Note: the PDK is modified. The flow below ran on IHP SG13G2 with a modified .lib file, in which the cells' delays, pin capacitances and power were randomly rescaled. The results are therefore not those of the original IHP SG13G2. The other PDK files (.lef, .gds, wire RC) are unchanged.

==> config.mk <==
export PLATFORM = ihp-sg13g2
export DESIGN_NAME = page_packet_reader
export DESIGN_NICKNAME = d
export VERILOG_FILES = /design/src/rtl/page_packet_reader.sv
export SDC_FILE = /design/constraint.sdc
export NUM_CORES = 1
export LEC_CHECK = 0
export BUFFER_PORTS_ARGS = -buffer_cell sg13g2_buf_2
export CAP_MARGIN = 30
export CORE_ASPECT_RATIO = 1.4
export CORE_MARGIN = 17
export CORE_UTILIZATION = 35
export CTS_CLUSTER_DIAMETER = 60
export CTS_CLUSTER_SIZE = 4
export DETAILED_ROUTE_END_ITERATION = 8
export GPL_TIMING_DRIVEN = 0
export LIB_FILES = /design/modified/sg13g2_stdcell_typ_1p20V_25C.lib
export REMOVE_ABC_BUFFERS = 1
export SYNTH_ARGS = -nofsm -noshare
export SYNTH_HDL_FRONTEND = slang
export SYNTH_SLANG_ARGS = --single-unit
==> constraint.sdc <==
create_clock -name rd_clk -period 1.7 [get_ports rd_clk]
set_input_delay 0.255 -clock rd_clk [delete_from_list [all_inputs] [get_ports rd_clk]]
set_output_delay 0.255 -clock rd_clk [all_outputs]
set_load 0.02 [all_outputs]
==> src/rtl/page_packet_reader.sv <==
// page_packet_reader: read-side consumer of the spectrum page RAM.
// When the page writer raises start, this block reads one page through
// addrb_l/power_out and sends it to the MAC on a byte-wide valid/ready
// stream. Each packet is a 14-byte header followed by the page payload.
module page_packet_reader #(
  parameter int PAGE_BYTES = 512,
  parameter int FIFO_DEPTH = 4,
  parameter int IDLE_GAP   = 4
) (
  input  logic                          rd_clk,
  input  logic                          rst,
  input  logic                          start,
  output logic                          busy,
  output logic [$clog2(PAGE_BYTES)-1:0] addrb_l,
  input  logic [7:0]                    power_out,
  input  logic [63:0]                   user_data,
  input  logic [15:0]                   page_read,
  output logic [7:0]                    tx_data,
  output logic                          tx_valid,
  input  logic                          tx_ready,
  output logic                          tx_sof,
  output logic                          tx_eof
);

  localparam int AW        = $clog2(PAGE_BYTES);
  localparam int PW        = $clog2(FIFO_DEPTH);
  localparam int CW        = PW + 1;
  localparam int GW        = $clog2(IDLE_GAP + 1);
  localparam int HDR_BYTES = 14;
  localparam int HW        = HDR_BYTES * 8;

  typedef enum logic [1:0] {IDLE, HDR, PAY, GAP} state_t;

  // Packet framing state
  state_t        state;
  logic [63:0]   ud_lat;
  logic [15:0]   pg_lat;
  logic [31:0]   seq_cnt;
  logic [3:0]    hdr_idx;
  logic [AW:0]   pay_cnt;
  logic [GW-1:0] gap_cnt;

  // Prefetch engine state. rd_v1 marks an address that is on addrb_l this
  // cycle; rd_v2 marks that its data is on power_out this cycle.
  logic [AW:0]   issue_ptr;
  logic          rd_v1;
  logic          rd_v2;

  // Prefetch FIFO
  logic [7:0]    fifo_mem [FIFO_DEPTH];
  logic [PW-1:0] wr_ptr;
  logic [PW-1:0] rd_ptr;
  logic [CW-1:0] fifo_count;

  logic          fifo_empty;
  logic          accept;
  logic          fifo_push;
  logic          fifo_pop;
  logic          issue;
  logic [CW-1:0] credit_used;
  logic [HW-1:0] hdr_vec;
  logic [HW-1:0] hdr_shift;

  assign fifo_empty  = (fifo_count == '0);
  assign accept      = tx_valid && tx_ready;
  assign fifo_pop    = (state == PAY) && accept;
  assign fifo_push   = rd_v2;
  assign hdr_vec     = {ud_lat, pg_lat, seq_cnt};

  // Credits count both buffered bytes and reads still travelling through
  // the RAM, so a push always has a free slot waiting for it.
  assign credit_used = fifo_count + CW'(rd_v1) + CW'(rd_v2);
  assign issue       = ((state == HDR) || (state == PAY))
                       && (issue_ptr < (AW+1)'(PAGE_BYTES))
                       && (credit_used < CW'(FIFO_DEPTH));

  // Packet sequencer: latches the header fields, counts header/payload
  // accepts, drives busy and times the inter-packet gap.
  always_ff @(posedge rd_clk) begin
    if (rst) begin
      state   <= IDLE;
      busy    <= 1'b0;
      ud_lat  <= '0;
      pg_lat  <= '0;
      seq_cnt <= '0;
      hdr_idx <= '0;
      pay_cnt <= '0;
      gap_cnt <= '0;
    end else begin
      // NOTE: sequential state uses non-blocking assignments so every register samples pre-edge values.
      unique case (state)
        IDLE: begin
          if (start) begin
            ud_lat  <= user_data;
            pg_lat  <= page_read;
            hdr_idx <= '0;
            pay_cnt <= '0;
            busy    <= 1'b1;
            state   <= HDR;
          end
        end
        HDR: begin
          if (accept) begin
            if (hdr_idx == 4'(HDR_BYTES - 1)) begin
              state <= PAY;
            end else begin
              hdr_idx <= hdr_idx + 1'b1;
            end
          end
        end
        PAY: begin
          if (accept) begin
            pay_cnt <= pay_cnt + 1'b1;
            if (pay_cnt == (AW+1)'(PAGE_BYTES - 1)) begin
              seq_cnt <= seq_cnt + 1'b1;
              busy    <= 1'b0;
              gap_cnt <= '0;
              state   <= GAP;
            end
          end
        end
        GAP: begin
          if (gap_cnt == GW'(IDLE_GAP - 1)) begin
            state <= IDLE;
          end else begin
            gap_cnt <= gap_cnt + 1'b1;
          end
        end
        default: state <= IDLE;
      endcase
    end
  end

  // Prefetch engine: issues each page offset once, in order, and parks
  // addrb_l at 0 right after 511 so the writer sees 511 for one cycle only.
  always_ff @(posedge rd_clk) begin
    if (rst) begin
      issue_ptr <= '0;
      addrb_l   <= '0;
      rd_v1     <= 1'b0;
      rd_v2     <= 1'b0;
    end else begin
      rd_v2 <= rd_v1;
      if ((state == IDLE) || (state == GAP)) begin
        issue_ptr <= '0;
        rd_v1     <= 1'b0;
      end else if (issue) begin
        addrb_l   <= issue_ptr[AW-1:0];
        issue_ptr <= issue_ptr + 1'b1;
        rd_v1     <= 1'b1;
      end else begin
        rd_v1 <= 1'b0;
        if (addrb_l == AW'(PAGE_BYTES - 1)) begin
          addrb_l <= '0;
        end
      end
    end
  end

  // FIFO pointers and occupancy.
  always_ff @(posedge rd_clk) begin
    if (rst) begin
      wr_ptr     <= '0;
      rd_ptr     <= '0;
      fifo_count <= '0;
    end else begin
      if (fifo_push) wr_ptr <= wr_ptr + 1'b1;
      if (fifo_pop)  rd_ptr <= rd_ptr + 1'b1;
      fifo_count <= fifo_count + CW'(fifo_push) - CW'(fifo_pop);
    end
  end

  // FIFO storage write port.
  // NOTE: the FIFO storage is not reset; fifo_count gates every read, so stale contents are never observed.
  always_ff @(posedge rd_clk) begin
    if (fifo_push) fifo_mem[wr_ptr] <= power_out;
  end

  // Stream outputs decoded from registered state: header bytes MSB first,
  // then the FIFO head during the payload.
  always_comb begin
    // NOTE: every output gets a default first so no path infers a latch.
    tx_valid  = 1'b0;
    tx_data   = '0;
    tx_sof    = 1'b0;
    tx_eof    = 1'b0;
    hdr_shift = hdr_vec << {hdr_idx, 3'b000};
    unique case (state)
      HDR: begin
        tx_valid = 1'b1;
        tx_data  = hdr_shift[HW-1 -: 8];
        tx_sof   = (hdr_idx == '0);
      end
      PAY: begin
        tx_valid = !fifo_empty;
        tx_data  = fifo_mem[rd_ptr];
        tx_eof   = !fifo_empty && (pay_cnt == (AW+1)'(PAGE_BYTES - 1));
      end
      default: ;
    endcase
  end

  // Overflow guard: the credit rule must keep every push within capacity.
  always_ff @(posedge rd_clk) begin
    if (!rst) begin
      assert (!(fifo_push && !fifo_pop && (fifo_count == CW'(FIFO_DEPTH))));
    end
  end

endmodule
==> ihp-sg13g2_excerpts/config.mk <==
# From ihp-sg13g2/config.mk (excerpt)
# A value set with ?= is a default, which the design's own settings replace.
export DONT_USE_CELLS += \
sg13g2_lgcp_1 \
sg13g2_sighold \
sg13g2_slgcp_1 \
sg13g2_dfrbp_2
export IO_PLACER_V ?= Metal2
export IO_PLACER_H ?= Metal3
export CORE_MARGIN ?= 17.5
export PLACE_DENSITY ?= 0.65
export MIN_ROUTING_LAYER    ?= Metal2
export MAX_ROUTING_LAYER    ?= Metal5
==> ihp-sg13g2_excerpts/tech.lef <==
# From ihp-sg13g2/lef/sg13g2_tech.lef (excerpt)
LAYER Metal2
  TYPE ROUTING ;
  DIRECTION VERTICAL ;
  PITCH 0.48 ;
  WIDTH 0.20 ;
END Metal2
LAYER Metal3
  TYPE ROUTING ;
  DIRECTION HORIZONTAL ;
  PITCH 0.42 ;
  WIDTH 0.20 ;
END Metal3
LAYER Metal4
  TYPE ROUTING ;
  DIRECTION VERTICAL ;
  PITCH 0.48 ;
  WIDTH 0.20 ;
END Metal4
LAYER Metal5
  TYPE ROUTING ;
  DIRECTION HORIZONTAL ;
  PITCH 0.42 ;
  WIDTH 0.20 ;
END Metal5
# From ihp-sg13g2/lef/sg13g2_stdcell.lef (excerpt)
SITE CoreSite
  CLASS CORE ;
  SIZE 0.48 BY 3.78 ;
END CoreSite
==> ihp-sg13g2_excerpts/setRC.tcl <==
# From ihp-sg13g2/setRC.tcl (excerpt)
# kohm/um and pF/um, for estimates until the routed wires are extracted.
set_layer_rc -layer Metal2 -resistance 2.53519E-03 -capacitance 1.69121E-04
set_layer_rc -layer Metal3 -resistance 1.54329E-03 -capacitance 1.82832E-04
set_layer_rc -layer Metal4 -resistance 6.31424E-04 -capacitance 1.66454E-04
set_layer_rc -layer Metal5 -resistance 6.84051E-04 -capacitance 8.57431E-05
set_wire_rc -signal -resistance 2.07259E-03 -capacitance 1.73072E-04
set_wire_rc -clock -resistance 2.48603E-03 -capacitance 1.44812E-04
==> ihp-sg13g2_excerpts/modified/cells.lib <==
/* modified .lib: these are not the original PDK's values */
/* An excerpt, not the whole library; the values are the modified ones that the flow read. Cells:
   for some kinds of gate, the type with the most instances after synthesis (run 1). Some cells of
   the worst setup path after layout (run 1) are included. Delay tables are given for some arcs of
   that path, cut to the rows and columns near its slews and loads. Of an arc's conditions, only
   those that set its delay on the path are kept. Further tables are examples, with their first few
   index points only. Everything else is left out. */
/* /design/modified/sg13g2_stdcell_typ_1p20V_25C.lib (modified) */
library (sg13g2_stdcell_typ_1p20V_25C) {
  delay_model : table_lookup;
  capacitive_load_unit (1,pf);
  leakage_power_unit : "1pW";
  time_unit : "1ns";
  voltage_unit : "1V";
  nom_voltage : 1.2;
  power_lut_template (POWER_7x7ds1) {
    variable_1 : input_transition_time;
    variable_2 : total_output_net_capacitance;
  }
  lu_table_template (TIMING_DELAY_7x7ds1) {
    variable_1 : input_net_transition;
    variable_2 : total_output_net_capacitance;
  }
  power_lut_template (passive_POWER_7x1ds1) {
    variable_1 : input_transition_time;
  }
  cell (sg13g2_a21o_1) {
    area : 12.7008;
    pin (X) {
      direction : "output";
      function : "((A1*A2)+B1)";
      timing () {
        related_pin : "B1";
        timing_sense : positive_unate;
        timing_type : combinational;
        when : "(A1 * !A2)";
        cell_rise (TIMING_DELAY_7x7ds1) {
          index_1 ("0.174, 0.3294, 0.6408");
          index_2 ("0.001, 0.0234");
          values ( \
            "0.127676, 0.210491", \
            "0.162667, 0.251092", \
            "0.210539, 0.31057" \
          );
        }
      }
    }
    pin (A1) {
      direction : "input";
      capacitance : 0.00225559;
    }
    pin (A2) {
      direction : "input";
      capacitance : 0.00233009;
    }
    pin (B1) {
      direction : "input";
      capacitance : 0.00218425;
    }
  }
  cell (sg13g2_a21oi_1) {
    area : 9.072;
    cell_leakage_power : 120.201;
    pin (Y) {
      direction : "output";
      function : "!((A1*A2)+B1)";
    }
    pin (A1) {
      direction : "input";
      capacitance : 0.00250155;
    }
    pin (A2) {
      direction : "input";
      capacitance : 0.00253108;
    }
    pin (B1) {
      direction : "input";
      capacitance : 0.00238898;
    }
  }
  cell (sg13g2_and2_1) {
    area : 9.072;
    cell_leakage_power : 145.867;
    pin (X) {
      direction : "output";
      function : "(A*B)";
      timing () {
        related_pin : "A";
        timing_sense : positive_unate;
        timing_type : combinational;
        cell_rise (TIMING_DELAY_7x7ds1) {
          index_1 ("0.0186, 0.0966");
          index_2 ("0.001, 0.0234, 0.039");
          values ( \
            "0.0762421, 0.155344, 0.205603", \
            "0.11326, 0.193482, 0.243653" \
          );
        }
      }
    }
    pin (A) {
      direction : "input";
      capacitance : 0.00233916;
    }
    pin (B) {
      direction : "input";
      capacitance : 0.00233323;
    }
  }
  cell (sg13g2_buf_1) {
    area : 7.2576;
    cell_leakage_power : 119.142;
    pin (X) {
      direction : "output";
      function : "A";
    }
    pin (A) {
      direction : "input";
      capacitance : 0.00151647;
    }
  }
  cell (sg13g2_buf_16) {
    area : 45.36;
    pin (X) {
      direction : "output";
      function : "A";
      timing () {
        related_pin : "A";
        timing_sense : positive_unate;
        timing_type : combinational;
        cell_fall (TIMING_DELAY_7x7ds1) {
          index_1 ("0.0186, 0.0966");
          index_2 ("0.001, 0.3744");
          values ( \
            "0.0536545, 0.110126", \
            "0.0851334, 0.142705" \
          );
        }
      }
    }
    pin (A) {
      direction : "input";
      capacitance : 0.0114234;
    }
  }
  cell (sg13g2_buf_8) {
    area : 23.5872;
    pin (X) {
      direction : "output";
      function : "A";
      timing () {
        related_pin : "A";
        timing_sense : positive_unate;
        timing_type : combinational;
        cell_rise (TIMING_DELAY_7x7ds1) {
          index_1 ("0.0186, 0.0966");
          index_2 ("0.001, 0.1872");
          values ( \
            "0.0474898, 0.109404", \
            "0.0796267, 0.142541" \
          );
        }
      }
    }
    pin (A) {
      direction : "input";
      capacitance : 0.00573907;
    }
  }
  cell (sg13g2_dfrbpq_1) {
    area : 48.9888;
    cell_leakage_power : 280.784;
    pin (Q) {
      direction : "output";
      function : "IQ";
    }
    pin (CLK) {
      direction : "input";
      capacitance : 0.00213265;
      internal_power () {
        rise_power (passive_POWER_7x1ds1) {
          index_1 ("0.0186, 0.0966");
          values ( \
            "0.0117096, 0.0113001" \
          );
        }
      }
    }
    pin (D) {
      direction : "input";
      capacitance : 0.00109311;
    }
    pin (RESET_B) {
      direction : "input";
      capacitance : 0.00391673;
    }
    ff (IQ,IQN) {
      clear : "RESET_B'";
      clocked_on : "CLK";
      next_state : "D";
    }
  }
  cell (sg13g2_dfrbpq_2) {
    area : 50.8032;
    pin (Q) {
      direction : "output";
      function : "IQ";
      timing () {
        related_pin : "CLK";
        timing_sense : non_unate;
        timing_type : rising_edge;
        cell_fall (TIMING_DELAY_7x7ds1) {
          index_1 ("0.0186, 0.0966");
          index_2 ("0.001, 0.0468");
          values ( \
            "0.153452, 0.210835", \
            "0.188023, 0.24534" \
          );
        }
      }
    }
    pin (CLK) {
      direction : "input";
      capacitance : 0.00213988;
    }
    pin (D) {
      direction : "input";
      capacitance : 0.00109593;
    }
    pin (RESET_B) {
      direction : "input";
      capacitance : 0.00395065;
    }
    ff (IQ,IQN) {
      clear : "RESET_B'";
      clocked_on : "CLK";
      next_state : "D";
    }
  }
  cell (sg13g2_inv_1) {
    area : 5.4432;
    cell_leakage_power : 34.6518;
    pin (Y) {
      direction : "output";
      function : "!(A)";
      timing () {
        related_pin : "A";
        timing_sense : negative_unate;
        timing_type : combinational;
        cell_rise (TIMING_DELAY_7x7ds1) {
          index_1 ("0.0186, 0.0966, 0.174");
          index_2 ("0.001, 0.0234, 0.039");
          values ( \
            "0.0193308, 0.0798031, 0.120449", \
            "0.0374434, 0.119736, 0.162001", \
            "0.0464917, 0.151368, 0.198563" \
          );
        }
      }
    }
    pin (A) {
      direction : "input";
      capacitance : 0.00200722;
    }
  }
  cell (sg13g2_mux2_1) {
    area : 18.144;
    cell_leakage_power : 135.486;
    pin (X) {
      direction : "output";
      function : "(!S*A0)+(S*A1)";
      internal_power () {
        related_pin : "S";
        rise_power (POWER_7x7ds1) {
          index_1 ("0.0186, 0.0966");
          index_2 ("0.001, 0.0234, 0.039");
          values ( \
            "0.00816909, 0.00851163, 0.00853638", \
            "0.00808689, 0.00841206, 0.00846462" \
          );
        }
      }
    }
    pin (A0) {
      direction : "input";
      capacitance : 0.00239127;
    }
    pin (A1) {
      direction : "input";
      capacitance : 0.00248076;
    }
    pin (S) {
      direction : "input";
      capacitance : 0.00434327;
    }
  }
  cell (sg13g2_mux2_2) {
    area : 19.9584;
    pin (X) {
      direction : "output";
      function : "(!S*A0)+(S*A1)";
      timing () {
        related_pin : "A0";
        timing_sense : positive_unate;
        timing_type : combinational;
        cell_rise (TIMING_DELAY_7x7ds1) {
          index_1 ("0.0186, 0.0966");
          index_2 ("0.001, 0.0468");
          values ( \
            "0.0999127, 0.186216", \
            "0.141735, 0.228535" \
          );
        }
      }
    }
    pin (A0) {
      direction : "input";
      capacitance : 0.00238399;
    }
    pin (A1) {
      direction : "input";
      capacitance : 0.00247273;
    }
    pin (S) {
      direction : "input";
      capacitance : 0.00433627;
    }
  }
  cell (sg13g2_nand2_1) {
    area : 7.2576;
    cell_leakage_power : 81.2456;
    pin (Y) {
      direction : "output";
      function : "!(A*B)";
      timing () {
        related_pin : "A";
        timing_sense : negative_unate;
        timing_type : combinational;
        cell_rise (TIMING_DELAY_7x7ds1) {
          index_1 ("0.0186, 0.0966");
          index_2 ("0.001, 0.0234");
          values ( \
            "0.0159026, 0.0608022", \
            "0.0305939, 0.0906591" \
          );
        }
      }
      internal_power () {
        related_pin : "B";
        rise_power (POWER_7x7ds1) {
          index_1 ("0.0186, 0.0966");
          index_2 ("0.001, 0.0234");
          values ( \
            "0.00178388, 0.0019188", \
            "0.00164437, 0.00179431" \
          );
        }
      }
    }
    pin (A) {
      direction : "input";
      capacitance : 0.00225103;
    }
    pin (B) {
      direction : "input";
      capacitance : 0.00232293;
    }
  }
  cell (sg13g2_nor2_1) {
    area : 7.2576;
    cell_leakage_power : 69.6557;
    pin (Y) {
      direction : "output";
      function : "!(A+B)";
    }
    pin (A) {
      direction : "input";
      capacitance : 0.00237173;
    }
    pin (B) {
      direction : "input";
      capacitance : 0.00227687;
    }
  }
  cell (sg13g2_nor2_2) {
    area : 10.8864;
    pin (Y) {
      direction : "output";
      function : "!(A+B)";
      timing () {
        related_pin : "B";
        timing_sense : negative_unate;
        timing_type : combinational;
        cell_fall (TIMING_DELAY_7x7ds1) {
          index_1 ("0.0186, 0.0966, 0.174");
          index_2 ("0.001, 0.0234");
          values ( \
            "0.0262769, 0.0633218", \
            "0.0513823, 0.115776", \
            "0.0646138, 0.150109" \
          );
        }
      }
    }
    pin (A) {
      direction : "input";
      capacitance : 0.00452659;
    }
    pin (B) {
      direction : "input";
      capacitance : 0.00437137;
    }
  }
  cell (sg13g2_o21ai_1) {
    area : 9.072;
    cell_leakage_power : 86.1152;
    pin (Y) {
      direction : "output";
      function : "!((A1+A2)*B1)";
      timing () {
        related_pin : "A1";
        timing_sense : negative_unate;
        timing_type : combinational;
        cell_rise (TIMING_DELAY_7x7ds1) {
          index_1 ("0.0186, 0.0966");
          index_2 ("0.001, 0.0234, 0.039");
          values ( \
            "0.0521364, 0.174429, 0.258168", \
            "0.0743717, 0.199705, 0.283664" \
          );
        }
      }
    }
    pin (A1) {
      direction : "input";
      capacitance : 0.00273096;
    }
    pin (A2) {
      direction : "input";
      capacitance : 0.00270589;
    }
    pin (B1) {
      direction : "input";
      capacitance : 0.0025998;
    }
  }
  cell (sg13g2_or3_1) {
    area : 12.7008;
    cell_leakage_power : 96.3192;
    pin (X) {
      direction : "output";
      function : "(A+B+C)";
      timing () {
        related_pin : "A";
        timing_sense : positive_unate;
        timing_type : combinational;
        cell_rise (TIMING_DELAY_7x7ds1) {
          index_1 ("0.0186, 0.0966, 0.174");
          index_2 ("0.001, 0.0234");
          values ( \
            "0.0548729, 0.112367", \
            "0.0896257, 0.147455", \
            "0.113253, 0.172011" \
          );
        }
      }
    }
    pin (A) {
      direction : "input";
      capacitance : 0.00228292;
    }
    pin (B) {
      direction : "input";
      capacitance : 0.00222431;
    }
    pin (C) {
      direction : "input";
      capacitance : 0.00211471;
    }
  }
  cell (sg13g2_tiehi) {
    area : 7.2576;
    cell_leakage_power : 42.3883;
    pin (L_HI) {
      direction : "output";
      function : "1";
    }
  }
  cell (sg13g2_xor2_1) {
    area : 14.5152;
    cell_leakage_power : 129.372;
    pin (X) {
      direction : "output";
      function : "(A^B)";
      timing () {
        related_pin : "A";
        timing_sense : non_unate;
        timing_type : combinational;
        cell_rise (TIMING_DELAY_7x7ds1) {
          index_1 ("0.0186, 0.0966");
          index_2 ("0.001, 0.0234");
          values ( \
            "0.0669479, 0.21736", \
            "0.0995671, 0.255094" \
          );
        }
      }
    }
    pin (A) {
      direction : "input";
      capacitance : 0.00390678;
    }
    pin (B) {
      direction : "input";
      capacitance : 0.00349221;
    }
  }
}
# results with the modified .lib
* The excerpt's cells in the synthesized netlist (run 1) *
instances and area
  cell type         count  area of all instances (sq um)
  dfrbpq_1          194    9503.8
  nand2_1           185    1342.7
  a21oi_1           101    916.3
  buf_1             75     544.3
  nor2_1            63     457.2
  mux2_1            62     1124.9
  inv_1             33     179.6
  o21ai_1           28     254.0
  xor2_1            27     391.9
  nor2_2            12     130.6
  a21o_1            10     127.0
  buf_8             9      212.3
  and2_1            9      81.6
  or3_1             7      88.9
  mux2_2            1      20.0
  tiehi             1      7.3
  other types (21)  252    3432.6
  all cells         1069   18815.1

* Cell delays on the worst setup path of the routed design (run 1) *
Loads are pin plus wire capacitance. Wire resistance can move a delay away from a plain table lookup.

start of the path
  path type = register -> output
  launch clock arrival = 0.2689 ns

arcs
  cell type  timing arc  transitions  wire delay to the input (ns)  slew at the input (ns)  fanout  load capacitance (pF)  cell delay (ns)  output arrival (ns)
  dfrbpq_2   CLK->Q      rise->fall   0.0000                        0.0227                  3       0.0286                 0.1895           0.4584
  buf_16     A->X        fall->fall   0.0005                        0.0519                  3       0.0395                 0.0728           0.5318
  buf_16     A->X        fall->fall   0.0002                        0.0205                  3       0.0307                 0.0588           0.5907
  buf_8      A->X        fall->fall   0.0012                        0.0184                  1       0.0113                 0.0566           0.6485
  mux4_1     S0->X       fall->rise   0.0002                        0.0168                  1       0.0136                 0.2446           0.8933
  mux2_2     A0->X       rise->rise   0.0003                        0.0828                  1       0.0245                 0.1784           1.0720
  nor2_2     B->Y        rise->fall   0.0009                        0.0760                  1       0.0079                 0.0624           1.1353
  nor4_2     D->Y        fall->rise   0.0001                        0.0614                  1       0.0088                 0.1635           1.2989
  a21o_1     B1->X       rise->rise   0.0001                        0.1820                  1       0.0137                 0.1765           1.4755
  buf_8      A->X        rise->rise   0.0003                        0.0817                  1       0.0218                 0.0804           1.5562

at the end point
  data arrival time = 1.5564 ns
  required time = 1.4450 ns
  path slack = -0.1114 ns

# results with the modified .lib
==> impl_metrics.prom, run 1 <==
# TYPE chip_impl_metric gauge
chip_impl_metric{name="setup_ws",unit="ns"} -0.111
chip_impl_metric{name="clk_path_buf_depth",unit=""} 3
chip_impl_metric{name="reg2reg_depth",unit=""} 10
chip_impl_metric{name="synth_cell_types",unit=""} 37
chip_impl_metric{name="hold_violation_total_from_the_final_report",unit=""} 0
chip_impl_metric{name="routabilityCongestion",unit=""} 0.479
chip_impl_metric{name="worst_pin_slew",unit="ns"} 0.656
chip_impl_metric{name="area_used_by_multi_input_combinational_logic",unit="um2"} 8220
chip_impl_metric{name="dr.pass1.iters",unit=""} 5
chip_impl_metric{name="yosys_register_bits",unit=""} 194
chip_impl_metric{name="synth_compound_gate_area_share",unit=""} 0.0863
chip_impl_metric{name="cts_num_sinks",unit=""} 194
chip_impl_metric{name="grt_max_degree",unit=""} 17
chip_impl_metric{name="fillcell_total",unit=""} 3246
chip_impl_metric{name="global_route_wire_length_before_repair",unit="um"} 60700
chip_impl_metric{name="placedCellCount",unit=""} 1359
chip_impl_metric{name="setup_viol",unit=""} 7
chip_impl_metric{name="placedInstanceArea",unit="um2"} 20900
chip_impl_info{name="rsz0062_at_grt",value="yes"} 1
chip_impl_metric{name="syn_inst",unit=""} 1069
chip_impl_info{name="tritoncts_clock_tree",value="built"} 1
chip_impl_info{name="failed_checks",value="fanout limit, setup timing"} 1
chip_impl_metric{name="synth_simple_gate_area_frac",unit=""} 0.200
chip_impl_metric{name="first_global_vias",unit=""} 8738
chip_impl_metric{name="mean_cell_area_of_the_mapped_netlist",unit="um2"} 17.6
chip_impl_info{name="main_combinational_cell_family_by_area_after_synthesis",value="simple AND/OR/NAND/NOR gates"} 1
chip_impl_metric{name="final_design_utilization",unit=""} 0.434
chip_impl_metric{name="port_buffers",unit=""} 112
chip_impl_metric{name="fin_cells",unit=""} 1429
chip_impl_metric{name="drc",unit=""} 0
chip_impl_metric{name="max-cap-violations",unit=""} 0
chip_impl_metric{name="critical_path.max_fanout",unit=""} 3
chip_impl_metric{name="yosys-mux-area-fraction",unit=""} 0.109
chip_impl_metric{name="ant_nets",unit=""} 0
chip_impl_info{name="critPathCaptureType",value="primary output"} 1
chip_impl_metric{name="finalMaxSlewViolations",unit=""} 0
chip_impl_metric{name="initial_antenna_violation_count",unit=""} 0
chip_impl_metric{name="cts_inserted_buffers",unit=""} 49
chip_impl_metric{name="route.detailed.vias_per_inst",unit=""} 5.73
chip_impl_metric{name="design_area_final",unit="um2"} 23100
chip_impl_metric{name="diode_count",unit=""} 0
chip_impl_info{name="layout.cells.most_common_list",value="tiehi (194), dfrbpq_1 (191), nand2_1 (185)"} 1
chip_impl_metric{name="regArea",unit="um2"} 9510
chip_impl_metric{name="netlist_area",unit="um2"} 18800
chip_impl_info{name="setup.worst_path.start",value="hdr_idx[1]"} 1
chip_impl_metric{name="fin_crit_sh",unit=""} 1.07
chip_impl_metric{name="htree_num_levels",unit=""} 5
chip_impl_info{name="worstHoldPathType",value="in -> reg"} 1
chip_impl_metric{name="grt.overflow.total",unit=""} 0
chip_impl_info{name="worstReg2RegEnd",value="seq_cnt[17]"} 1
chip_impl_metric{name="die_y",unit="um"} 308
chip_impl_metric{name="die_w",unit="um"} 230
chip_impl_metric{name="period_minus_slack",unit="ns"} 1.81
chip_impl_metric{name="synth_warnings",unit=""} 1
chip_impl_metric{name="synthXorXnorAreaFrac",unit=""} 0.0324
chip_impl_metric{name="fin_setup_tns",unit="ns"} -0.436
chip_impl_metric{name="worst-r2r-setup-slack",unit="ns"} 0.14
chip_impl_metric{name="std_cell_rows",unit=""} 72
chip_impl_metric{name="power_leakage",unit="nW"} 1480
chip_impl_info{name="mostFrequentLayoutCell",value="tiehi"} 1
chip_impl_metric{name="final.setup_skew",unit="ns"} 0.00699
chip_impl_metric{name="slew_headroom",unit=""} 0.739
chip_impl_metric{name="postCtsHoldBufs",unit=""} 0
chip_impl_metric{name="grt_use_total",unit=""} 0.0750
chip_impl_metric{name="route.final.wire_length",unit="um"} 40100
chip_impl_metric{name="hpwl",unit="um"} 30600
chip_impl_metric{name="detailroute.via_count",unit=""} 8193
chip_impl_metric{name="finalHoldWorstSlack",unit="ns"} 0.133
chip_impl_info{name="r2r-start",value="state[1]"} 1
chip_impl_metric{name="cts.reportedPaths.clkPinSlew",unit="ns"} 0.02
chip_impl_metric{name="synth_sequential_area_ratio",unit=""} 0.505
chip_impl_metric{name="core_area",unit="um2"} 53200
chip_impl_metric{name="clk_latency",unit="ns"} 0.27
chip_impl_info{name="criticalPathCategory",value="reg -> out"} 1
chip_impl_info{name="outcome",value="finished with violations"} 1
chip_impl_metric{name="max_freq",unit="GHz"} 0.552
chip_impl_metric{name="critical_path_arrival",unit="ns"} 1.56
chip_impl_metric{name="well_tap_count",unit=""} 0
chip_impl_metric{name="boundaryPins",unit=""} 113
chip_impl_metric{name="detail_route.iter0.violations",unit=""} 378
chip_impl_metric{name="critPathRequiredTime",unit="ns"} 1.44
chip_impl_metric{name="total_die_area",unit="um2"} 70900
chip_impl_metric{name="area.growth.synth_to_final",unit="%"} 22.7
chip_impl_metric{name="layout-drive-gt1-share",unit=""} 0.164
chip_impl_metric{name="routedWlPerCell",unit="um"} 28.1
chip_impl_metric{name="power.ir.vdd_worst",unit="mV"} 7.31
chip_impl_metric{name="p_per_area",unit="nW/um2"} 492
chip_impl_metric{name="initial_core_util",unit=""} 0.354
chip_impl_info{name="worstSetupStartpointType",value="register"} 1
chip_impl_metric{name="number_of_max_fanout_violations_in_the_final_report",unit=""} 1
chip_impl_info{name="root_buffer",value="buf_8"} 1
chip_impl_metric{name="finish.net_count",unit=""} 1521
chip_impl_info{name="cp-endpoint",value="tx_data[5]"} 1
[synth_stat cells, drive strengths merged]
cell    instances  area share
nand2b         12      0.0058
mux2           63       0.061
buf           113       0.057
nor3           21       0.011
a221oi         15       0.012
or4             2      0.0015
nor4           27       0.017
and3            2      0.0014
or3             7      0.0047
a21o           10      0.0068
and2            9      0.0043
nand2         187       0.073
xnor2          15       0.012
tiehi           1     0.00039
dfrbpq        194        0.51
nand3b         13      0.0088
nand3          38       0.018
nand4          26       0.015
and4            2      0.0015
inv            33      0.0095
o21ai          28       0.014
a22oi           6      0.0035
a21oi         104       0.051
or2             3      0.0014
mux4           24       0.049
xor2           27       0.021
nor2           75       0.031
nor2b          12      0.0058
[area by class of cell]
class,instances,area share
clock buffers,49,0.0651
repair buffers,229,0.0979
inverters,33,0.00786
flip-flops and latches,194,0.412
multi-input cells,728,0.356
clock inverters,2,0.000471
tie cells,194,0.0610
[per-stage QoR]
step	worst slack [ns]	power (mW)
2_1_floorplan	-1.09	7.24
3_3_place_gp	-2.82	7.48
3_5_place_dp	-0.500	7.51
4_1_cts	-0.128	11.4
5_1_grt	-0.180	11.7
6_report	-0.111	11.4
[registers in the layout, indices dropped and copies added (netlist names), named ones only]
signal and cells:
ud_lat 64, fifo_mem 32, seq_cnt 32, pg_lat 16, issue_ptr 10, pay_cnt 10, addrb_l 9, hdr_idx 4
fifo_count 3, gap_cnt 3, rd_ptr 2, state 2, wr_ptr 2, busy 1, fifo_push 1, rd_v1 1
[worst max-delay path, cell delays in order (launching register included)]
cell and delay, ns:
dfrbpq_2 0.19, buf_16 0.07, buf_16 0.06, buf_8 0.06, mux4_1 0.24, mux2_2 0.18
nor2_2 0.06, nor4_2 0.16, a21o_1 0.18, buf_8 0.08
[power breakdown]
part | internal (mW) | switching, mW
registers | 6.83 | 0.0634
clock network | 2.72 | 1.14
logic | 0.300 | 0.310
[cells by family after synthesis]
| kind of cell | after synthesis |
|---|---|
| DFF | 194 |
| AOI/OAI and AO/OA | 163 |
| buffers and inverters | 146 |
| xor gates and xnor gates | 42 |
| muxes | 87 |
| other | 1 |
| and+or+nand+nor | 436 |
[worst min-delay path by stage]
stage / from / end / slack [ns] / cells past startpoint
6_report: user_data[45] / ud_lat[45] / 0.13 / 3
3_3_place_gp: pay_cnt[8] / pay_cnt[8] / 0.24 / 2
5_1_grt: user_data[45] / ud_lat[45] / 0.10 / 3
4_1_cts: user_data[6] / ud_lat[6] / 0.11 / 3
3_5_place_dp: pay_cnt[8] / pay_cnt[8] / 0.25 / 2
2_1_floorplan: pay_cnt[8] / pay_cnt[8] / 0.23 / 2
[per-layer routing]
metal   up-vias  GRT usage  wire (um)
Metal5        -          0          0
Metal4        0    0.00219       1160
Metal3      149      0.118      17500
Metal2     3672      0.186      21500
Metal1     4372          -          -
[repair_timing]
action                     in CTS  in global routing
pin swaps                      10                  8
setup endpoints to repair      17                 29
setup buffers                  15                  8
cloned                          0                  0
resized for setup              63                 19
Note: power is estimated with default switching activity, not from simulation.
==> run 2, diff against run 1 <==
CORE_UTILIZATION = 59   (was 35)
PLACE_DENSITY = 0.82   (was unset)
# results with the modified .lib
==> impl_metrics.prom, run 2 (synthesis gave the netlist of run 1 again) <==
# TYPE chip_impl_metric gauge
chip_impl_metric{name="htree_num_levels",unit=""} 5
chip_impl_metric{name="clk_path_buf_depth",unit=""} 3
chip_impl_metric{name="p_clk_frac",unit=""} 0.339
chip_impl_metric{name="total_die_area",unit="um2"} 45400
chip_impl_metric{name="pwr-share-seq",unit=""} 0.607
chip_impl_metric{name="clk_latency",unit="ns"} 0.27
chip_impl_metric{name="timing.critical_path.slowest_cell_delay",unit="ns"} 0.22
chip_impl_metric{name="grt.overflow.total",unit=""} 0
chip_impl_info{name="mostFrequentLayoutCell",value="tiehi"} 1
chip_impl_metric{name="first_global_vias",unit=""} 8660
chip_impl_metric{name="final.setup_skew",unit="ns"} 0.0102
chip_impl_info{name="critical_path_s_most_frequent_cell",value="buf_16"} 1
chip_impl_metric{name="global_route_wire_length_before_repair",unit="um"} 58400
chip_impl_info{name="critical_path.slowest_cell",value="mux4_1"} 1
chip_impl_metric{name="grt_use_total",unit=""} 0.110
chip_impl_info{name="critPathCaptureType",value="primary output"} 1
chip_impl_metric{name="worst_pin_slew",unit="ns"} 0.684
chip_impl_info{name="worstHoldPathType",value="in -> reg"} 1
chip_impl_metric{name="die_y",unit="um"} 245
chip_impl_metric{name="placedCellCount",unit=""} 1360
chip_impl_metric{name="hpwl",unit="um"} 27500
chip_impl_metric{name="initial_core_util",unit=""} 0.602
chip_impl_metric{name="flip_flop_count_of_the_largest_register_after_layout",unit=""} 64
chip_impl_metric{name="setup_viol",unit=""} 7
chip_impl_metric{name="fin_cells",unit=""} 1427
chip_impl_metric{name="switchingPower",unit="mW"} 1.52
chip_impl_metric{name="final_design_utilization",unit=""} 0.738
chip_impl_metric{name="layout-drive-gt1-share",unit=""} 0.159
chip_impl_metric{name="diode_count",unit=""} 0
chip_impl_info{name="root_buffer",value="buf_8"} 1
chip_impl_metric{name="comb_power_share",unit=""} 0.054
chip_impl_info{name="failed_checks",value="fanout limit, setup timing"} 1
chip_impl_metric{name="power.ir.vdd_worst",unit="mV"} 9.40
chip_impl_info{name="register_with_the_most_flip_flops",value="ud_lat"} 1
chip_impl_metric{name="port_buffers",unit=""} 112
chip_impl_metric{name="slew_headroom",unit=""} 0.727
chip_impl_metric{name="reg2reg_depth",unit=""} 10
chip_impl_info{name="reg_top3",value="ud_lat (64), fifo_mem (32), seq_cnt (32)"} 1
chip_impl_metric{name="critical_path.max_fanout",unit=""} 5
chip_impl_metric{name="detailroute.via_count",unit=""} 8571
chip_impl_metric{name="route.detailed.vias_per_inst",unit=""} 6.01
chip_impl_metric{name="critical_path_arrival",unit="ns"} 1.55
chip_impl_metric{name="finalMaxSlewViolations",unit=""} 0
chip_impl_info{name="layout.cells.most_common_list",value="tiehi (194), dfrbpq_1 (191), nand2_1 (184)"} 1
chip_impl_metric{name="route.final.wire_length",unit="um"} 37500
chip_impl_info{name="setup.worst_path.start",value="hdr_idx[1]"} 1
chip_impl_info{name="path_delay_family",value="multiplexers"} 1
chip_impl_metric{name="core_area",unit="um2"} 31200
chip_impl_metric{name="cts.reportedPaths.clkPinSlew",unit="ns"} 0.02
chip_impl_metric{name="fillcell_total",unit=""} 1315
chip_impl_metric{name="number_of_max_fanout_violations_in_the_final_report",unit=""} 1
chip_impl_info{name="worstReg2RegEnd",value="seq_cnt[17]"} 1
chip_impl_info{name="tritoncts_clock_tree",value="built"} 1
chip_impl_metric{name="cts_inserted_buffers",unit=""} 49
chip_impl_metric{name="p_int",unit="mW"} 9.85
chip_impl_info{name="criticalPathCategory",value="reg -> out"} 1
chip_impl_metric{name="max-cap-violations",unit=""} 0
chip_impl_metric{name="drc",unit=""} 0
chip_impl_metric{name="power_leakage",unit="nW"} 512
chip_impl_metric{name="routabilityCongestion",unit=""} 0.497
chip_impl_metric{name="power_switching_share",unit=""} 0.134
chip_impl_metric{name="fin_crit_sh",unit=""} 1.06
chip_impl_metric{name="boundaryPins",unit=""} 113
chip_impl_info{name="r2r-start",value="state[1]"} 1
chip_impl_metric{name="p_per_area",unit="nW/um2"} 493
chip_impl_metric{name="dr.pass1.iters",unit=""} 4
chip_impl_info{name="rsz0062_at_grt",value="yes"} 1
chip_impl_metric{name="postCtsHoldBufs",unit=""} 0
chip_impl_metric{name="area.growth.synth_to_final",unit="%"} 22.5
chip_impl_metric{name="grt_max_degree",unit=""} 17
chip_impl_metric{name="post-place-ws",unit="ns"} -0.507
chip_impl_info{name="cp-endpoint",value="tx_data[5]"} 1
chip_impl_metric{name="well_tap_count",unit=""} 0
chip_impl_info{name="cell_chain_of_the_critical_path",value="buf_16 > buf_16 > buf_16 > buf_16 > mux4_1 > mux2_1 > nor2_2 > nor4_2 > a21o_1 > buf_8"} 1
chip_impl_metric{name="setup_ws",unit="ns"} -0.106
chip_impl_metric{name="routedWlPerCell",unit="um"} 26.2
chip_impl_metric{name="worst-r2r-setup-slack",unit="ns"} 0.11
chip_impl_metric{name="hold_violation_total_from_the_final_report",unit=""} 0
chip_impl_info{name="outcome",value="finished with violations"} 1
chip_impl_metric{name="max_freq",unit="GHz"} 0.554
chip_impl_metric{name="period_minus_slack",unit="ns"} 1.81
chip_impl_metric{name="die_w",unit="um"} 185
chip_impl_metric{name="critPathBufInv",unit=""} 5
chip_impl_info{name="worstSetupStartpointType",value="register"} 1
chip_impl_metric{name="cts_num_sinks",unit=""} 194
chip_impl_metric{name="initial_antenna_violation_count",unit=""} 0
chip_impl_metric{name="finish.net_count",unit=""} 1519
chip_impl_metric{name="detail_route.iter0.violations",unit=""} 554
chip_impl_metric{name="std_cell_rows",unit=""} 55
chip_impl_metric{name="cp_num_cells",unit=""} 10
chip_impl_metric{name="critPathRequiredTime",unit="ns"} 1.44
chip_impl_metric{name="ant_nets",unit=""} 0
==> run 2: cell count changes in the layout (fill, tap and decap cells not counted), moves of 2 or more <==
cell,before,now
mux2_1,57,59
buf_16,21,23
nor2_1,56,59
nor2_2,19,16
mux2_2,6,4
buf_8,43,37
==> run 2: worst min path at each step <==
stage                        startpoint    endpoint  depth (start not counted)
after detailed placement     pay_cnt[8]  pay_cnt[8]                          2
after floorplan              pay_cnt[8]  pay_cnt[8]                          2
after CTS                 user_data[22]  ud_lat[22]                          3
after global routing      user_data[22]  ud_lat[22]                          3
final                     user_data[22]  ud_lat[22]                          3
after global placement       pay_cnt[8]  pay_cnt[8]                          2
==> run 2: final cells by class <==
class / instances / area [um2] / share of cell area
Clock buffer: 49 / 1500 / 0.0652
Clock inverter: 2 / 10.9 / 0.000472
Inverter: 33 / 180 / 0.00779
Multi-Input combinational cell: 728 / 8210 / 0.356
Sequential cell: 194 / 9510 / 0.413
Tie cell: 194 / 1410 / 0.0611
Timing Repair Buffer: 227 / 2230 / 0.0968
==> run 2: metrics by stage <==
step	area (um2)	setup TNS, ns	power [mW]	hold WS (ns)
after floorplan	19200	-66.98	7.24	0.227
after global placement	20200	-215.26	7.46	0.240
after detailed placement	20900	-2.26	7.49	0.248
after CTS	22900	-0.634	11.4	0.116
after global routing	23100	-0.956	11.7	0.0950
final	23100	-0.522	11.4	0.134
==> run 2: power by group through the flow <==
stage / clock network [mW] / registers (mW) / logic [mW]
floorplan: 0 / 6.92 / 0.317
global placement: 0 / 6.94 / 0.518
detailed placement: 0 / 6.94 / 0.558
CTS: 3.88 / 6.90 / 0.594
global route: 4.07 / 6.91 / 0.678
finish: 3.86 / 6.90 / 0.613
==> run 2: layer usage <==
layer	routed length, um	share of wire	vias to the layer above	GRT usage
Metal5	0	0	-	0
Metal4	1690	0.045	0	0.00172
Metal3	15900	0.42	286	0.164
Metal2	19900	0.53	3910	0.284
Metal1	-	-	4375	-
==> run 2: worst min-delay path: stages <==
cell     delay (ns)
buf_2          0.05
nand2_1        0.02
a21oi_1        0.05
==> run 2: repair_timing <==
item,CTS,global route
setup buffers,13,6
pin swaps,5,11
resized for setup,50,22
endpoints found under the hold margin,0,0
setup endpoints to repair,18,27
==> run 3, diff against run 2 <==
==> constraint.sdc (replaced) <==
create_clock -name rd_clk -period 1.7 [get_ports rd_clk]
set_input_delay 0.085 -clock rd_clk [delete_from_list [all_inputs] [get_ports rd_clk]]
set_output_delay 0.085 -clock rd_clk [all_outputs]
set_load 0.02 [all_outputs]
# results with the modified .lib
==> impl_metrics.prom, run 3 (synthesis gave the netlist of run 1 again) <==
# TYPE chip_impl_metric gauge
chip_impl_metric{name="power_switching_share",unit=""} 0.134
chip_impl_info{name="criticalPathCategory",value="reg -> out"} 1
chip_impl_metric{name="clk_path_buf_depth",unit=""} 3
chip_impl_info{name="tritoncts_clock_tree",value="built"} 1
chip_impl_metric{name="final.setup_skew",unit="ns"} 0.00940
chip_impl_metric{name="grt_use_total",unit=""} 0.115
chip_impl_metric{name="detailroute.via_count",unit=""} 8893
chip_impl_info{name="critical_path.slowest_cell",value="mux4_1"} 1
chip_impl_metric{name="layout-drive-gt1-share",unit=""} 0.140
chip_impl_metric{name="critical_path_arrival",unit="ns"} 1.57
chip_impl_metric{name="critPathBufInv",unit=""} 3
chip_impl_metric{name="pwr-share-seq",unit=""} 0.600
chip_impl_metric{name="finish.net_count",unit=""} 1595
chip_impl_metric{name="routedWlPerCell",unit="um"} 26.2
chip_impl_metric{name="switchingPower",unit="mW"} 1.54
chip_impl_metric{name="cts.reportedPaths.clkPinSlew",unit="ns"} 0.02
chip_impl_metric{name="p_int",unit="mW"} 9.95
chip_impl_info{name="r2r-start",value="state[1]"} 1
chip_impl_metric{name="first_global_vias",unit=""} 8987
chip_impl_metric{name="well_tap_count",unit=""} 0
chip_impl_info{name="outcome",value="finished with violations"} 1
chip_impl_metric{name="flip_flop_count_of_the_largest_register_after_layout",unit=""} 64
chip_impl_info{name="failed_checks",value="fanout limit"} 1
chip_impl_metric{name="die_w",unit="um"} 185
chip_impl_metric{name="grt.overflow.total",unit=""} 0
chip_impl_metric{name="max-cap-violations",unit=""} 0
chip_impl_metric{name="fin_crit_sh",unit=""} 0.976
chip_impl_metric{name="gr-usage-metal2",unit=""} 0.303
chip_impl_metric{name="boundaryPins",unit=""} 113
chip_impl_metric{name="fin_setup_tns",unit="ns"} 0
chip_impl_info{name="worstSetupStartpointType",value="register"} 1
chip_impl_metric{name="final_design_utilization",unit=""} 0.776
chip_impl_metric{name="global_route_wire_length_before_repair",unit="um"} 61400
chip_impl_metric{name="diode_count",unit=""} 0
chip_impl_metric{name="routabilityCongestion",unit=""} 0.497
chip_impl_metric{name="use_metal4",unit=""} 0.00220
chip_impl_metric{name="timing.critical_path.slowest_cell_delay",unit="ns"} 0.24
chip_impl_metric{name="max_freq",unit="GHz"} 0.603
chip_impl_metric{name="setup_viol",unit=""} 0
chip_impl_metric{name="slew_headroom",unit=""} 0.730
chip_impl_metric{name="p_per_area",unit="nW/um2"} 474
chip_impl_metric{name="power.ir.vdd_worst",unit="mV"} 8.03
chip_impl_info{name="layout.cells.most_common_list",value="tiehi (194), dfrbpq_1 (192), nand2_1 (185)"} 1
chip_impl_metric{name="power_leakage",unit="nW"} 492
chip_impl_metric{name="regArea",unit="um2"} 9510
chip_impl_info{name="cell_chain_of_the_critical_path",value="buf_16 > buf_8 > mux4_1 > mux2_1 > nor2_1 > nor4_2 > a21o_1 > buf_2"} 1
chip_impl_metric{name="grt_max_degree",unit=""} 17
chip_impl_metric{name="hpwl",unit="um"} 27500
chip_impl_metric{name="finalMaxSlewViolations",unit=""} 0
chip_impl_info{name="worstHoldPathType",value="in -> reg"} 1
chip_impl_metric{name="initial_antenna_violation_count",unit=""} 0
chip_impl_info{name="reg_top3",value="ud_lat (64), fifo_mem (32), seq_cnt (32)"} 1
chip_impl_info{name="startpoint_of_the_most_critical_hold_path",value="tx_ready"} 1
chip_impl_metric{name="clk_latency",unit="ns"} 0.27
chip_impl_info{name="path_delay_family",value="multiplexers"} 1
chip_impl_info{name="mostFrequentLayoutCell",value="tiehi"} 1
chip_impl_metric{name="core_area",unit="um2"} 31200
chip_impl_metric{name="cts_inserted_buffers",unit=""} 49
chip_impl_metric{name="total_die_area",unit="um2"} 45400
chip_impl_metric{name="area.growth.synth_to_final",unit="%"} 28.8
chip_impl_info{name="top_usage_layer",value="Metal2"} 1
chip_impl_metric{name="period_minus_slack",unit="ns"} 1.66
chip_impl_metric{name="p_clk_frac",unit=""} 0.336
chip_impl_metric{name="area_used_by_multi_input_combinational_logic",unit="um2"} 8170
chip_impl_metric{name="dr.pass1.iters",unit=""} 4
chip_impl_metric{name="detail_route.iter0.violations",unit=""} 591
chip_impl_info{name="root_buffer",value="buf_8"} 1
chip_impl_metric{name="comb_power_share",unit=""} 0.063
chip_impl_metric{name="fillcell_total",unit=""} 1193
chip_impl_info{name="register_with_the_most_flip_flops",value="ud_lat"} 1
chip_impl_metric{name="worst_pin_slew",unit="ns"} 0.676
chip_impl_info{name="critPathCaptureType",value="primary output"} 1
chip_impl_metric{name="port_buffers",unit=""} 112
chip_impl_metric{name="drc",unit=""} 0
chip_impl_info{name="setup.worst_path.start",value="hdr_idx[0]"} 1
chip_impl_metric{name="route.final.wire_length",unit="um"} 39400
chip_impl_metric{name="number_of_max_fanout_violations_in_the_final_report",unit=""} 1
chip_impl_metric{name="critPathRequiredTime",unit="ns"} 1.62
chip_impl_metric{name="die_y",unit="um"} 245
chip_impl_metric{name="critical_path.max_fanout",unit=""} 8
chip_impl_metric{name="std_cell_rows",unit=""} 55
chip_impl_metric{name="ant_nets",unit=""} 0
chip_impl_metric{name="grt_use_metal3",unit=""} 0.168
chip_impl_metric{name="hold_violation_total_from_the_final_report",unit=""} 0
chip_impl_metric{name="finalHoldWorstSlack",unit="ns"} 0.108
chip_impl_metric{name="htree_num_levels",unit=""} 5
chip_impl_metric{name="initial_core_util",unit=""} 0.602
chip_impl_metric{name="route.detailed.vias_per_inst",unit=""} 5.92
chip_impl_metric{name="cts_num_sinks",unit=""} 194
==> run 3: path summary, 6_finish.rpt <==
kind,end,slack (ns),cells after the start
setup / recovery,tx_data[6],0.04,8
hold / removal,hdr_idx[0],0.11,4
setup reg to reg,seq_cnt[17],0.10,10
hold reg to reg,issue_ptr[9],0.26,2
==> run 3: final cells by class <==
cell class,instances,share of cell area
tie,194,0.0581
inverter,33,0.00741
clock inverter,2,0.000449
sequential,194,0.392
multi-input combinational,728,0.337
timing repair buffer,303,0.143
clock buffer,49,0.0621
==> run 3: metrics by stage <==
stage                     instance area (um2)  total power, mW  instances  worst slack, ns
final                                   24200             11.5       1503           0.0410
after detailed placement                20900             7.49       1360           -0.337
after floorplan                         19200             7.24       1149            -1.04
after global placement                  20200             7.46       1261            -2.34
after global routing                    24200             11.8       1503          -0.0287
after CTS                               24000             11.5       1493         -0.00606
==> run 3: worst reg2reg max path: cells and delay by family (launching register included) <==
kind                   cells  stage delay [ns]
DFF                        1             0.15
AOI/OAI and AO/OA          1             0.08
buffers and inverters      5             0.66
and+or+nand+nor            4             0.59
==> run 3: repair_timing <==
item                                    4_1_cts  5_1_grt
hold buffers                                 81        7
gates cloned                                  0        0
pin swaps                                     3        5
gates resized for setup                      38       11
endpoints found under the setup margin       17       25
setup buffers                                 1        3
endpoints found under the hold margin        82       16
==> run 3: per-layer routing <==
metal,vias up,routed length [um]
Metal4,3,1930
Metal1,4531,-
Metal5,-,20
Metal3,303,16000
Metal2,4056,21500
==> run 3: power groups by stage <==
stage               Clock (mW)  Sequential, mW  Combinational, mW
global route              4.07            6.91              0.798
detailed placement           0            6.94              0.558
finish                    3.86            6.90              0.729
global placement             0            6.94              0.518
CTS                       3.88            6.90              0.692
floorplan                    0            6.92              0.317
